### src/rtl/cmd_retirer_pkg.sv
// Shared command-retirement types: core/command id widths and the scoreboard flush key.
// Pure definitions, no logic or timing.
package cmd_retirer_pkg;
   localparam int ID_WIDTH     = 2;
   localparam int PROC_COUNT   = 1 << ID_WIDTH;
   localparam int CMD_ID_WIDTH = 8;

   typedef struct packed {
      logic [CMD_ID_WIDTH-1:0] cmd_id;
      logic [ID_WIDTH-1:0]     core_id;
   } entry_t;
endpackage

### src/rtl/retire_fifo.sv
// Synchronous FIFO with full/empty flags; head visible combinationally, push-to-head 1 cycle.
// Push while full is accepted only together with a pop, otherwise ignored.
module retire_fifo #(
   parameter int WIDTH = 10,
   parameter int DEPTH = 4
) (
   input  logic             i_clk,
   input  logic             i_rstn,
   input  logic             i_push,
   input  logic [WIDTH-1:0] i_push_dat,
   input  logic             i_pop,
   output logic [WIDTH-1:0] o_head_dat,
   output logic             o_full,
   output logic             o_empty
);
   localparam int AW = $clog2(DEPTH);

   logic [WIDTH-1:0] mem [DEPTH];
   logic [AW:0]      wr_ptr;
   logic [AW:0]      rd_ptr;
   logic             do_push;
   logic             do_pop;

   // Extra pointer MSB distinguishes full from empty when the indices match.
   assign o_empty    = (wr_ptr == rd_ptr);
   assign o_full     = (wr_ptr[AW] != rd_ptr[AW]) && (wr_ptr[AW-1:0] == rd_ptr[AW-1:0]);
   assign do_pop     = i_pop && !o_empty;
   assign do_push    = i_push && (!o_full || do_pop);
   assign o_head_dat = mem[rd_ptr[AW-1:0]];

   always_ff @(posedge i_clk or negedge i_rstn) begin
      if (!i_rstn) begin
         wr_ptr <= '0;
         rd_ptr <= '0;
      end else begin
         if (do_push) wr_ptr <= wr_ptr + 1'b1;
         if (do_pop)  rd_ptr <= rd_ptr + 1'b1;
      end
   end

   always_ff @(posedge i_clk) begin
      if (do_push) mem[wr_ptr[AW-1:0]] <= i_push_dat;
   end
endmodule

### src/rtl/cmd_retirer.sv
// Retires core completions: round-robin accept, queue, then one scoreboard flush at a time.
// Head-to-flush 1 cycle, response-to-pulse 1 cycle; o_done_ready held low while the queue is full.
module cmd_retirer
   import cmd_retirer_pkg::*;
#(
   parameter int FIFO_DEPTH = 4,
   parameter int TIMEOUT    = 16
) (
   input  logic                                   i_clk,
   input  logic                                   i_rstn,
   input  logic [PROC_COUNT-1:0]                  i_done,
   input  logic [PROC_COUNT-1:0][CMD_ID_WIDTH-1:0] i_done_cmd_id,
   output logic [PROC_COUNT-1:0]                  o_done_ready,
   output entry_t                                 o_sb_entry,
   output logic                                   o_sb_flush,
   input  logic                                   i_sb_ack,
   input  logic                                   i_sb_miss,
   output logic                                   o_retired,
   output logic [CMD_ID_WIDTH-1:0]                o_retired_id,
   output logic                                   o_err
);
   typedef enum logic [1:0] {S_IDLE, S_FLUSH, S_DONE} state_t;
   localparam int TO_W = $clog2(TIMEOUT + 1);

   state_t                  state;
   state_t                  state_nxt;
   logic [ID_WIDTH-1:0]     rr_ptr;
   logic [ID_WIDTH-1:0]     grant_idx;
   logic [ID_WIDTH-1:0]     cand;
   logic                    grant_vld;
   logic                    accept;
   logic [CMD_ID_WIDTH-1:0] grant_cmd_id;
   logic                    fifo_push;
   logic                    fifo_pop;
   logic                    fifo_full;
   logic                    fifo_empty;
   entry_t                  push_dat;
   entry_t                  head_dat;
   entry_t                  entry_q;
   logic                    illegal_q;
   logic                    done_ok_q;
   logic                    done_ok_nxt;
   logic [TO_W-1:0]         to_cnt;

   // Scan from the highest offset down so the core nearest rr_ptr wins.
   always_comb begin
      grant_vld = 1'b0;
      grant_idx = '0;
      cand      = '0;
      for (int i = PROC_COUNT - 1; i >= 0; i--) begin
         cand = rr_ptr + ID_WIDTH'(i);
         if (i_done[cand]) begin
            grant_vld = 1'b1;
            grant_idx = cand;
         end
      end
   end

   assign accept       = grant_vld && !fifo_full && i_rstn;
   assign grant_cmd_id = i_done_cmd_id[grant_idx];
   assign push_dat     = '{cmd_id: grant_cmd_id, core_id: grant_idx};
   assign fifo_push    = accept && (grant_cmd_id != '0);

   always_comb begin
      o_done_ready = '0;
      if (accept) o_done_ready[grant_idx] = 1'b1;
   end

   always_ff @(posedge i_clk or negedge i_rstn) begin
      if (!i_rstn) begin
         rr_ptr    <= '0;
         illegal_q <= 1'b0;
      end else begin
         illegal_q <= accept && (grant_cmd_id == '0);
         if (accept) rr_ptr <= grant_idx + 1'b1;
      end
   end

   retire_fifo #(
      .WIDTH ($bits(entry_t)),
      .DEPTH (FIFO_DEPTH)
   ) u_fifo (
      .i_clk      (i_clk),
      .i_rstn     (i_rstn),
      .i_push     (fifo_push),
      .i_push_dat (push_dat),
      .i_pop      (fifo_pop),
      .o_head_dat (head_dat),
      .o_full     (fifo_full),
      .o_empty    (fifo_empty)
   );

   always_comb begin
      state_nxt   = state;
      fifo_pop    = 1'b0;
      done_ok_nxt = done_ok_q;
      case (state)
         S_IDLE: begin
            if (!fifo_empty) begin
               fifo_pop  = 1'b1;
               state_nxt = S_FLUSH;
            end
         end
         S_FLUSH: begin
            if (i_sb_ack) begin
               state_nxt   = S_DONE;
               done_ok_nxt = 1'b1;
            end else if (i_sb_miss || (to_cnt == TO_W'(TIMEOUT - 1))) begin
               state_nxt   = S_DONE;
               done_ok_nxt = 1'b0;
            end
         end
         S_DONE:  state_nxt = S_IDLE;
         default: state_nxt = S_IDLE;
      endcase
   end

   always_ff @(posedge i_clk or negedge i_rstn) begin
      if (!i_rstn) begin
         state     <= S_IDLE;
         done_ok_q <= 1'b0;
         entry_q   <= '0;
         to_cnt    <= '0;
      end else begin
         state     <= state_nxt;
         done_ok_q <= done_ok_nxt;
         if (fifo_pop) begin
            entry_q <= head_dat;
            to_cnt  <= '0;
         end else if (state == S_FLUSH) begin
            to_cnt  <= to_cnt + 1'b1;
         end
      end
   end

   // An illegal-id error landing on the S_DONE error cycle simply ORs into one pulse.
   assign o_sb_flush   = (state == S_FLUSH);
   assign o_sb_entry   = entry_q;
   assign o_retired    = (state == S_DONE) && done_ok_q;
   assign o_retired_id = o_retired ? entry_q.cmd_id : '0;
   assign o_err        = ((state == S_DONE) && !done_ok_q) || illegal_q;
endmodule

### config.mk
export PLATFORM = asap7
export DESIGN_NAME = cmd_retirer
export DESIGN_NICKNAME = d
export VERILOG_FILES = /design/src/rtl/cmd_retirer_pkg.sv /design/src/rtl/retire_fifo.sv /design/src/rtl/cmd_retirer.sv
export SDC_FILE = /design/constraint.sdc
export NUM_CORES = 1
export LEC_CHECK = 0
export BUFFER_PORTS_ARGS = -buffer_cell BUFx2_ASAP7_75t_R
export CAP_MARGIN = 5
export CORE_MARGIN = 1.5
export CORE_UTILIZATION = 45
export CORNER = TC
export CTS_CLUSTER_DIAMETER = 5
export CTS_CLUSTER_SIZE = 24
export DETAILED_ROUTE_END_ITERATION = 8
export PLACE_DENSITY = 0.67
export SYNTH_ARGS = -nofsm -noshare
export SYNTH_HDL_FRONTEND = slang
export SYNTH_SLANG_ARGS = --single-unit
### constraint.sdc
# times in ps, capacitances in fF
create_clock -name i_clk -period 520 [get_ports i_clk]
set_input_delay 78 -clock i_clk [delete_from_list [all_inputs] [get_ports i_clk]]
set_output_delay 78 -clock i_clk [all_outputs]
set_load 3 [all_outputs]
==> results of run 1 <==
-- synth_stat cells, drive strengths merged (3+ instances only) --
| cell type | count |
|---|---|
| AND3 | 50 |
| AOI21 | 49 |
| INV | 46 |
| DFFHQN | 40 |
| OA211 | 38 |
| BUF | 29 |
| NAND2 | 28 |
| DFFASRHQN | 27 |
| AO21 | 21 |
| AO211 | 16 |
| NOR2 | 16 |
| AND2 | 13 |
| OAI21 | 7 |
| XNOR2 | 6 |
| AO22 | 5 |
| OA21 | 5 |
| OR3 | 5 |
| OR4 | 3 |
| XOR2 | 3 |
-- flip-flops by register name, indices dropped and copies added (netlist names) --
name           flops
done_ok_q          1
illegal_q          1
o_sb_entry        10
rr_ptr             2
state              2
to_cnt             5
u_fifo.mem        40
u_fifo.rd_ptr      3
u_fifo.wr_ptr      3
-- cell type report --
| cell class | count | area share [%] |
|---|---|---|
| multi-input cells | 268 | 46.3 |
| inverters | 46 | 3.13 |
| clock inverters | 3 | 0.337 |
| flip-flops and latches | 67 | 33.8 |
| repair buffers | 74 | 8.55 |
| clock buffers | 13 | 2.43 |
| well taps | 82 | 3.69 |
| tie cells | 27 | 1.82 |
-- stage by stage --
| stage | area [um2] | power, mW | instances | hold WS (ps) |
|---|---|---|---|---|
| after detailed placement | 63.0 | 0.833 | 564 | 52.8 |
| after global placement | 63.0 | 0.826 | 564 | 52.4 |
| after floorplan | 57.6 | 0.774 | 437 | 50.9 |
| final | 64.8 | 0.933 | 580 | 33.5 |
| after CTS | 64.8 | 0.941 | 580 | 37.1 |
| after global routing | 64.8 | 0.976 | 580 | 33.6 |
-- worst max-delay path, delay by kind of cell, from the launching register on --
family,cells,cell delay (ps)
AO/OA/AOI/OAI,5,153
AND/OR/NAND/NOR,2,140
flip-flops,1,83
buffers and inverters,1,41
XOR/XNOR,1,34
-- worst max path at each step --
stage / from / to / slack [ps] / depth (start not counted)
global placement: i_done[1] / u_fifo.wr_ptr[2] / 35 / 10
global route: rr_ptr[1] / u_fifo.mem[1][9] / 30 / 10
CTS: rr_ptr[1] / u_fifo.wr_ptr[2] / 48 / 9
floorplan: i_done[3] / u_fifo.wr_ptr[1] / 116 / 11
detailed placement: i_done[1] / u_fifo.wr_ptr[2] / 27 / 10
finish: rr_ptr[1] / u_fifo.wr_ptr[2] / 45 / 9
-- cell families after synthesis --
family                 synth area share (%)
AO/OA/AOI/OAI                          32.2
AND/OR/NAND/NOR                        18.3
buffers and inverters                  8.10
flip-flops                             38.8
XOR/XNOR                               2.58
other                                0.0774
-- layer usage --
layer	wire (um)	vias to the layer above	global-route usage [%]	part of all wire [%]
M4	106	19	3.15	10
M6	0	0	0	0
M3	451	168	11.9	44
M7	0	-	0	0
M1	-	1564	-	-
M5	22	0	2.27	2.2
M2	434	1970	14.8	43
-- power breakdown --
group | total [mW] | leakage [nW] | internal [mW] | switching, mW
Combinational | 0.485 | 31.7 | 0.224 | 0.261
Clock | 0.113 | 2.23 | 0.0576 | 0.0549
Sequential | 0.336 | 13.8 | 0.273 | 0.0623
Total | 0.933 | 47.7 | 0.555 | 0.378
==> reports/results.tsv, run 1 <==
stage	metric	value	unit
layout	num-nets-final	533	
drt	drt_pass1_iterations	2	
floorplanning	die-height	14.2	um
timing	finalCriticalPeriod	475	ps
floorplanning	rows	41	
setup_path	slowest_stage	DFFASRHQNx1	
setup_path	worstSetupPathType	reg -> reg	
timing	setup_violations	0	
grt	grt_start_max_net_pins	34	
synth	syn_inst	411	
clocking	cts_resized	0	
timing	maxSlewHeadroom	60.7	%
pwr	leakagePower	47.7	nW
drt	routed_wl	1.01	mm
clocking	clock_sinks	67	
synth	synth_area_leaders	DFFHQNx1, DFFASRHQNx1, AOI21x1	
clocking	cts_tree	done	
job	drv_cap	0	
synth	synthDistinctLibCells	30	
setup_path	rr_startpoint	rr_ptr[1]	
layout	drive_above_1_share	35.3	%
grt	track_usage	6.51	%
timing	hold_viol_final	0	
layout	diodes	0	
setup_path	cp_data_arrival_time	520	ps
floorplanning	die_w	14.2	um
outcome	status	finished, final reports clean	
pwr	vdd_ir_drop_max	0.00596	V
setup_path	slowest_delay	83	ps
drt	wl_per_cell	1.75	um
layout	multiInputGateArea	30.0	um2
synth	yosys.area.top_type	DFFHQNx1	
place	place_congestion	0.511	
layout	fin_util	52.4	%
clocking	clockRootBuffer	BUFx4	
grt	grt.overflow.total	0	
layout	nFillCells	666	
synth	ys_seq_area_share	38.8	%
clocking	ctsLongestPathBuffers	2	
synth	synth-seq-cells	67	
clocking	htree_levels	3	
timing	maxSlewViolCount	0	
drt	drt_iter0_drc	57	
timing	post-route-period-util	91.4	%
layout	regArea	21.9	um2
place	place_ws	26.8	ps
setup_path	reg2regPathDepth	9	
timing	skew	4.61	ps
floorplanning	initial_core_util	45.7	%
floorplanning	core	124	um2
timing	fmax	2100	MHz
drt	viasPerCell	6.42	
setup_path	r2r_end	u_fifo.wr_ptr[2]	
layout	final_common_cell	BUFx2	
synth	synthFlopType	DFFHQNx1	
floorplanning	dieArea	202	um2
synth	async_reset_ff_share	40.3	%
grt	first_global_vias	3529	
timing	fin_ws	44.6	ps
setup_path	required	564	ps
clocking	postCtsSetupBuffers	0	
setup_path	cp-end-kind	flip-flop	
setup_path	cp_max_fo	19	
synth	yosysWarnings	1	
place	hpwl	822	um
synth	synth_top_area_share	20.6	%
synth	synth_area	56.5	um2
setup_path	startpoint_type	flip-flop	
setup_path	crit_path_frequent_cell	OAI21x1	
drt	drc	0	
clocking	hold_buffers	0	
timing	rsz0062_at_grt	false	
clocking	insertion_delay	63	ps
floorplanning	ioPinCount	65	
layout	area_growth	14.7	%
place	port-buffer-count	64	
timing	finalSetupTns	0	ps
clocking	clk_pin_slew	23	ps
layout	final_cell_mix	BUFx2, AND3x1, AOI21x1, INVx1, DFFHQNx1	
synth	avgSynthCellArea	0.137	um2
drt	dr_total_vias	3721	
timing	tightest_slew	126	ps
setup_path	r2r_slack	45	ps
grt	grt_pass1_wl	1.71	mm
drt	ant_nets	0	
worst_hold_path	holdCritPathClass	in -> async	
setup_path	crit_chain	OAI21x1 -> AO221x1 -> OAI21x1 -> BUFx3 -> AO211x2 -> AO22x1 -> OR4x1 -> NAND2x2 -> XOR2x2	
clocking	numCtsBuffers	9	
pwr	cellPowerDensity	14400	mW/mm2
Power figures use the tool's default switching activity.
==> run 2, diff against run 1 <==
--- a/config.mk
+++ b/config.mk
@@ -5,6 +5,7 @@
 export SDC_FILE = /design/constraint.sdc
 export NUM_CORES = 1
 export LEC_CHECK = 0
+export ABC_AREA = 1
 export BUFFER_PORTS_ARGS = -buffer_cell BUFx2_ASAP7_75t_R
 export CAP_MARGIN = 5
 export CORE_MARGIN = 1.5
@@ -13,7 +14,7 @@
 export CTS_CLUSTER_DIAMETER = 5
 export CTS_CLUSTER_SIZE = 24
 export DETAILED_ROUTE_END_ITERATION = 8
-export PLACE_DENSITY = 0.67
+export PLACE_DENSITY = 0.66
 export SYNTH_ARGS = -nofsm -noshare
 export SYNTH_HDL_FRONTEND = slang
 export SYNTH_SLANG_ARGS = --single-unit
==> reports/results.tsv, run 2 <==
stage	metric	value	unit	change
timing	maxSlewHeadroom	43.3	%	-17 points
synth	syn_inst	582		+42%
grt	first_global_vias	4596		+30%
setup_path	cp_max_fo	10		-9
grt	grt.overflow.total	0		unchanged
timing	tightest_slew	182	ps	+55.8 ps
layout	num-nets-final	710		+33%
timing	fmax	2010	MHz	-4.3%
setup_path	slowest_delay	71	ps	-12 ps
floorplanning	core	158	um2	+27%
drt	routed_wl	1.30	mm	+28%
clocking	clock_sinks	67		unchanged
clocking	htree_levels	3		unchanged
drt	drc	0		unchanged
layout	largest_reg_flops	40		unchanged
synth	synth_comb_area_leader	simple AND/OR/NAND/NOR gates		
setup_path	worstSetupPathType	reg -> out		
drt	drt_pass1_iterations	4		+2
setup_path	crit_chain	BUFx6f -> NAND2x1 -> AOI21x1 -> NOR2x1 -> INVx1 -> NAND2x1 -> NOR2x1 -> OAI21x1 -> BUFx3 -> NOR2x1 -> AND2x2 -> BUFx2		
layout	nFillCells	849		+27%
synth	yosys.area.top_type	DFFHQNx1		
setup_path	cpLargestDelayFamily	simple AND/OR/NAND/NOR gates		
floorplanning	die-height	15.7	um	+11%
setup_path	required	442	ps	-122 ps
floorplanning	dieArea	247	um2	+22%
layout	final_common_cell	INVx1		
clocking	clockRootBuffer	BUFx4		
floorplanning	ioPinCount	65		unchanged
clocking	insertion_delay	61	ps	about the same
grt	grt_start_max_net_pins	45		+32%
timing	post-route-period-util	95.5	%	+4.1 points
clocking	numCtsBuffers	9		unchanged
synth	synth_xor_area_share	1.79	%	-0.79 points
setup_path	slowest_stage	DFFASRHQNx1		
grt	grt_pass1_wl	2.19	mm	+28%
job	drv_cap	0		unchanged
clocking	postCtsSetupBuffers	0		unchanged
floorplanning	initial_core_util	46.1	%	+0.43 points
layout	multiInputGateArea	43.3	um2	+45%
clocking	cts_tree	done		
floorplanning	die_w	15.7	um	+11%
layout	final_cell_mix	INVx1, BUFx2, OAI21x1, NOR2x1, NAND2x1		
synth	async_reset_ff_share	40.3	%	unchanged
synth	yosys.area_share.simple	35.9	%	+18 points
worst_hold_path	holdCritPathClass	in -> reg		
place	place_inst	751		+33%
setup_path	cp-end-kind	output pin		
place	port-buffer-count	64		unchanged
setup_path	cp_num_buf_inv	4		+3
synth	ys_seq_area_share	30.1	%	-8.6 points
synth	synth_fa_ha_area_share	0	%	unchanged
synth	yosys-top-cells-count	INVx1, OAI21x1, NOR2x1		
clocking	clk_pin_slew	21	ps	-2 ps
clocking	ctsLongestPathBuffers	2		unchanged
layout	instances_no_fill	767		+32%
outcome	status	finished, final reports clean		
setup_path	startpoint_type	flip-flop		
timing	finalCriticalPeriod	497	ps	+21.2 ps
place	hpwl	1.02	mm	+25%
drt	drt_iter0_drc	136		+140%
drt	wl_per_cell	1.70	um	-2.9%
layout	regArea	21.9	um2	unchanged
synth	synth_area_leaders	DFFHQNx1, DFFASRHQNx1, OAI21x1		
floorplanning	rows	46		+12%
timing	setup_violations	0		unchanged
synth	synthDistinctLibCells	28		-6.7%
synth	synth_top_area_share	16.1	%	-4.6 points
timing	maxSlewViolCount	0		unchanged
drt	viasPerCell	6.22		-3.0%
synth	yosysWarnings	1		unchanged
drt	dr_total_vias	4773		+28%
synth	yosysMostFrequentCell	INVx1		
place	place_congestion	0.549		+7.6%
grt	track_usage	6.68	%	+0.17 points
synth	avgSynthCellArea	0.125	um2	-9.2%
drt	ant_nets	0		unchanged
layout	area_growth	12.8	%	
timing	hold_viol_final	0		unchanged
synth	synth_compound_area_share	21.4	%	-11 points
synth	synth-seq-cells	67		unchanged
synth	synthFlopType	DFFHQNx1		
setup_path	cp_data_arrival_time	419	ps	-101 ps
layout	drive_above_1_share	29.8	%	-5.6 points
synth	synth_area	72.6	um2	+29%
setup_path	crit_path_frequent_cell	NOR2x1		
layout	diodes	0		unchanged
timing	skew	3.83	ps	-0.783 ps
-- run 2: final timing paths --
kind | from | end | slack (ps) | depth (start not counted)
max in group asynchronous | i_rstn | o_sb_entry[5] | 453 | 2
worst max-delay path | rr_ptr[0] | o_done_ready[0] | 23 | 12
worst min register to register | u_fifo.mem[2][3] | u_fifo.mem[2][3] | 62 | 3
worst min-delay path | i_sb_ack | done_ok_q | 38 | 2
worst max register to register | rr_ptr[0] | u_fifo.mem[3][5] | 24 | 18
min in group asynchronous | i_rstn | to_cnt[4] | 39 | 2
-- run 2: area by class of cell --
cell class	instances	area share (%)
tie	27	1.44
clock buffer	14	1.67
multi-input combinational	382	52.9
sequential	67	26.7
clock inverter	2	0.178
tap	92	3.27
inverter	103	5.66
timing repair buffer	80	8.15
-- run 2: routing by layer --
metal,track usage [%],wire length [um],vias to the layer above
M2,15.3,538,2557
M1,-,-,1978
M4,2.20,115,33
M5,1.77,29,0
M3,13.1,619,205
M7,0,0,-
M6,0,0,0
-- run 2: cell families (layout without fill, tap and decap cells) --
| logic type | count (synthesis) | count (layout) |
|---|---|---|
| other cells | 1 | 27 |
| xor+xnor | 8 | 8 |
| simple gates | 236 | 236 |
| flops | 67 | 67 |
| buf+inv | 132 | 199 |
| compound gates | 138 | 138 |
-- run 2: per-stage QoR --
step | setup TNS [ps] | worst slack (ps) | instance area [um2] | util (%) | hold slack, ps
6_report | 0 | 23.4 | 81.9 | 52.0 | 37.5
5_1_grt | -13.5 | -3.10 | 81.9 | 52.0 | 34.5
4_1_cts | 0 | 8.84 | 81.3 | 51.6 | 35.9
3_5_place_dp | 0 | 9.04 | 79.8 | 50.6 | 62.7
3_3_place_gp | 0 | 15.7 | 79.8 | 50.6 | 62.0
2_1_floorplan | 0 | 51.6 | 73.8 | - | 56.8
-- run 2: timing repair --
action,4_1_cts,5_1_grt
resized for setup,0,12
endpoints found under the setup margin,0,43
hold buffers,0,0
Power of run 2 is not shown: default switching activity piles up to over one toggle a cycle in this logic, so the estimate is an artifact.
==> run 3, diff against run 2 <==
--- a/config.mk
+++ b/config.mk
@@ -14,7 +14,7 @@
 export CTS_CLUSTER_DIAMETER = 5
 export CTS_CLUSTER_SIZE = 24
 export DETAILED_ROUTE_END_ITERATION = 8
-export PLACE_DENSITY = 0.66
+export PLACE_DENSITY = 0.67
 export SYNTH_ARGS = -nofsm -noshare
 export SYNTH_HDL_FRONTEND = slang
 export SYNTH_SLANG_ARGS = --single-unit
==> reports/results.tsv, run 3 (synthesis results as in run 2) <==
stage	metric	value	unit	change
outcome	status	finished, final reports clean		
grt	track_usage	6.64	%	-0.037 points
timing	fin_hold_ws	35.8	ps	-1.70 ps
setup_path	reg2regPathDepth	18		unchanged
grt	grt.overflow.total	0		unchanged
layout	fin_area	82.1	um2	+0.21%
drt	ant_nets	0		unchanged
layout	num-nets-final	712		+0.28%
clocking	hold_buffers	0		unchanged
setup_path	r2r_slack	23	ps	about the same
job	drv_cap	0		unchanged
drt	wl_m3	637	um	+2.9%
timing	rsz0062_at_grt	false		
layout	diodes	0		unchanged
clocking	insertion_delay	63	ps	about the same
drt	drc	0		unchanged
timing	finalSetupTns	0	ps	unchanged
place	port-buffer-count	64		unchanged
setup_path	startpoint_type	flip-flop		
drt	routed_wl	1.32	mm	+1.2%
timing	maxSlewHeadroom	49.7	%	+6.5 points
layout	final_cell_mix	INVx1, BUFx2, OAI21x1, NOR2x1, NAND2x1		
worst_hold_path	hold_end	done_ok_q		
setup_path	cp_max_fo	17		+7
clocking	clockRootBuffer	BUFx4		
setup_path	r2r_end	u_fifo.mem[3][4]		
floorplanning	initial_core_util	46.1	%	unchanged
floorplanning	ioPinCount	65		unchanged
clocking	htree_levels	3		unchanged
worst_hold_path	min_path_cells	2		unchanged
timing	skew	4.31	ps	+0.484 ps
layout	nFillCells	841		-0.94%
clocking	cts_resized	0		unchanged
clocking	clock_sinks	67		unchanged
clocking	postCtsSetupBuffers	0		unchanged
drt	wl_per_cell	1.71	um	+0.97%
timing	setup_violations	0		unchanged
clocking	clk_pin_slew	23	ps	+2 ps
clocking	cts_tree	done		
clocking	ctsLongestPathBuffers	2		unchanged
drt	wl_m2	525	um	-2.4%
clocking	numCtsBuffers	9		unchanged
layout	regArea	21.9	um2	unchanged
worst_hold_path	min_from	i_sb_ack		
grt	first_global_vias	4581		-0.33%
timing	post-route-period-util	96.0	%	+0.47 points
grt	grt_start_max_net_pins	45		unchanged
layout	multiInputGateArea	43.1	um2	-0.61%
grt	grt_pass1_wl	2.15	mm	-1.8%
timing	finalCriticalPeriod	499	ps	+2.47 ps
timing	fmax	2000	MHz	-0.49%
setup_path	worstSetupPathType	reg -> out		
drt	highest_layer	M5		
layout	area_growth	13.0	%	
place	postPlaceCellArea	79.9	um2	+0.18%
drt	dr_total_vias	4800		+0.57%
floorplanning	dieArea	247	um2	unchanged
floorplanning	rows	46		unchanged
drt	drt_pass1_iterations	4		unchanged
layout	drive_above_1_share	29.7	%	-0.088 points
drt	wl_m4	124	um	+7.8%
setup_path	cp_data_arrival_time	421	ps	+2 ps
layout	final_common_cell	INVx1		
floorplanning	core	158	um2	unchanged
timing	maxSlewViolCount	0		unchanged
drt	viasPerCell	6.24		+0.30%
worst_hold_path	holdCritPathClass	in -> reg		
floorplanning	die-height	15.7	um	unchanged
place	hpwl	1.02	mm	-0.19%
setup_path	rr_startpoint	rr_ptr[0]		
timing	hold_viol_final	0		unchanged
place	place_congestion	0.552		+0.47%
setup_path	required	442	ps	about the same
floorplanning	die_w	15.7	um	unchanged
layout	largest_reg_flops	40		unchanged
setup_path	cp-end-kind	output pin		
timing	tightest_slew	161	ps	-20.7 ps
drt	drt_iter0_drc	134		-1.5%
run 3: cell count changes in the layout (fill, tap and decap cells not counted), sizes merged:
cell  previous run  this run
BUF             94        97
INV            105       104
run 3: area by class of cell:
type	instances	share of cell area, %
Sequential cell	67	26.7
Tap cell	92	3.27
Multi-Input combinational cell	382	52.5
Tie cell	27	1.44
Inverter	103	5.63
Timing Repair Buffer	82	8.45
Clock inverter	1	0.0888
Clock buffer	15	1.99
run 3: per-layer routing:
layer  up-vias  track usage [%]
M1        1985                -
M3         221             13.0
M7           -                0
M6           0                0
M2        2566             15.1
M4          28             2.04
M5           0             2.13
run 3: critical path, cell delays in order, from the launching register on:
cell and delay [ps]:
DFFASRHQNx1 70, BUFx6f 31, NAND2x1 24, AOI21x1 19, NOR2x1 23, INVx1 14, NAND2x1 20, NOR2x1 16
OAI21x1 21, BUFx5 41, NOR2x1 27, AND2x2 25, BUFx2 23
run 3: worst max path at each step:
stage                             to       from  slack, ps
floorplan           u_fifo.mem[1][0]  rr_ptr[0]         52
global placement    u_fifo.wr_ptr[1]  rr_ptr[0]         24
detailed placement  u_fifo.wr_ptr[1]  rr_ptr[0]         16
CTS                  o_done_ready[0]  rr_ptr[0]          4
global route        u_fifo.mem[3][7]  rr_ptr[0]          3
finish               o_done_ready[0]  rr_ptr[0]         21
run 3: per-stage QoR:
step           utilization [%]  cells  setup slack [ps]
2_1_floorplan                -    608              51.6
3_3_place_gp              50.7    752              24.1
3_5_place_dp              50.7    752              16.0
4_1_cts                   51.8    768              4.18
5_1_grt                   52.1    769              2.76
6_report                  52.1    769              21.0
Power of run 3 is left out for the same reason.
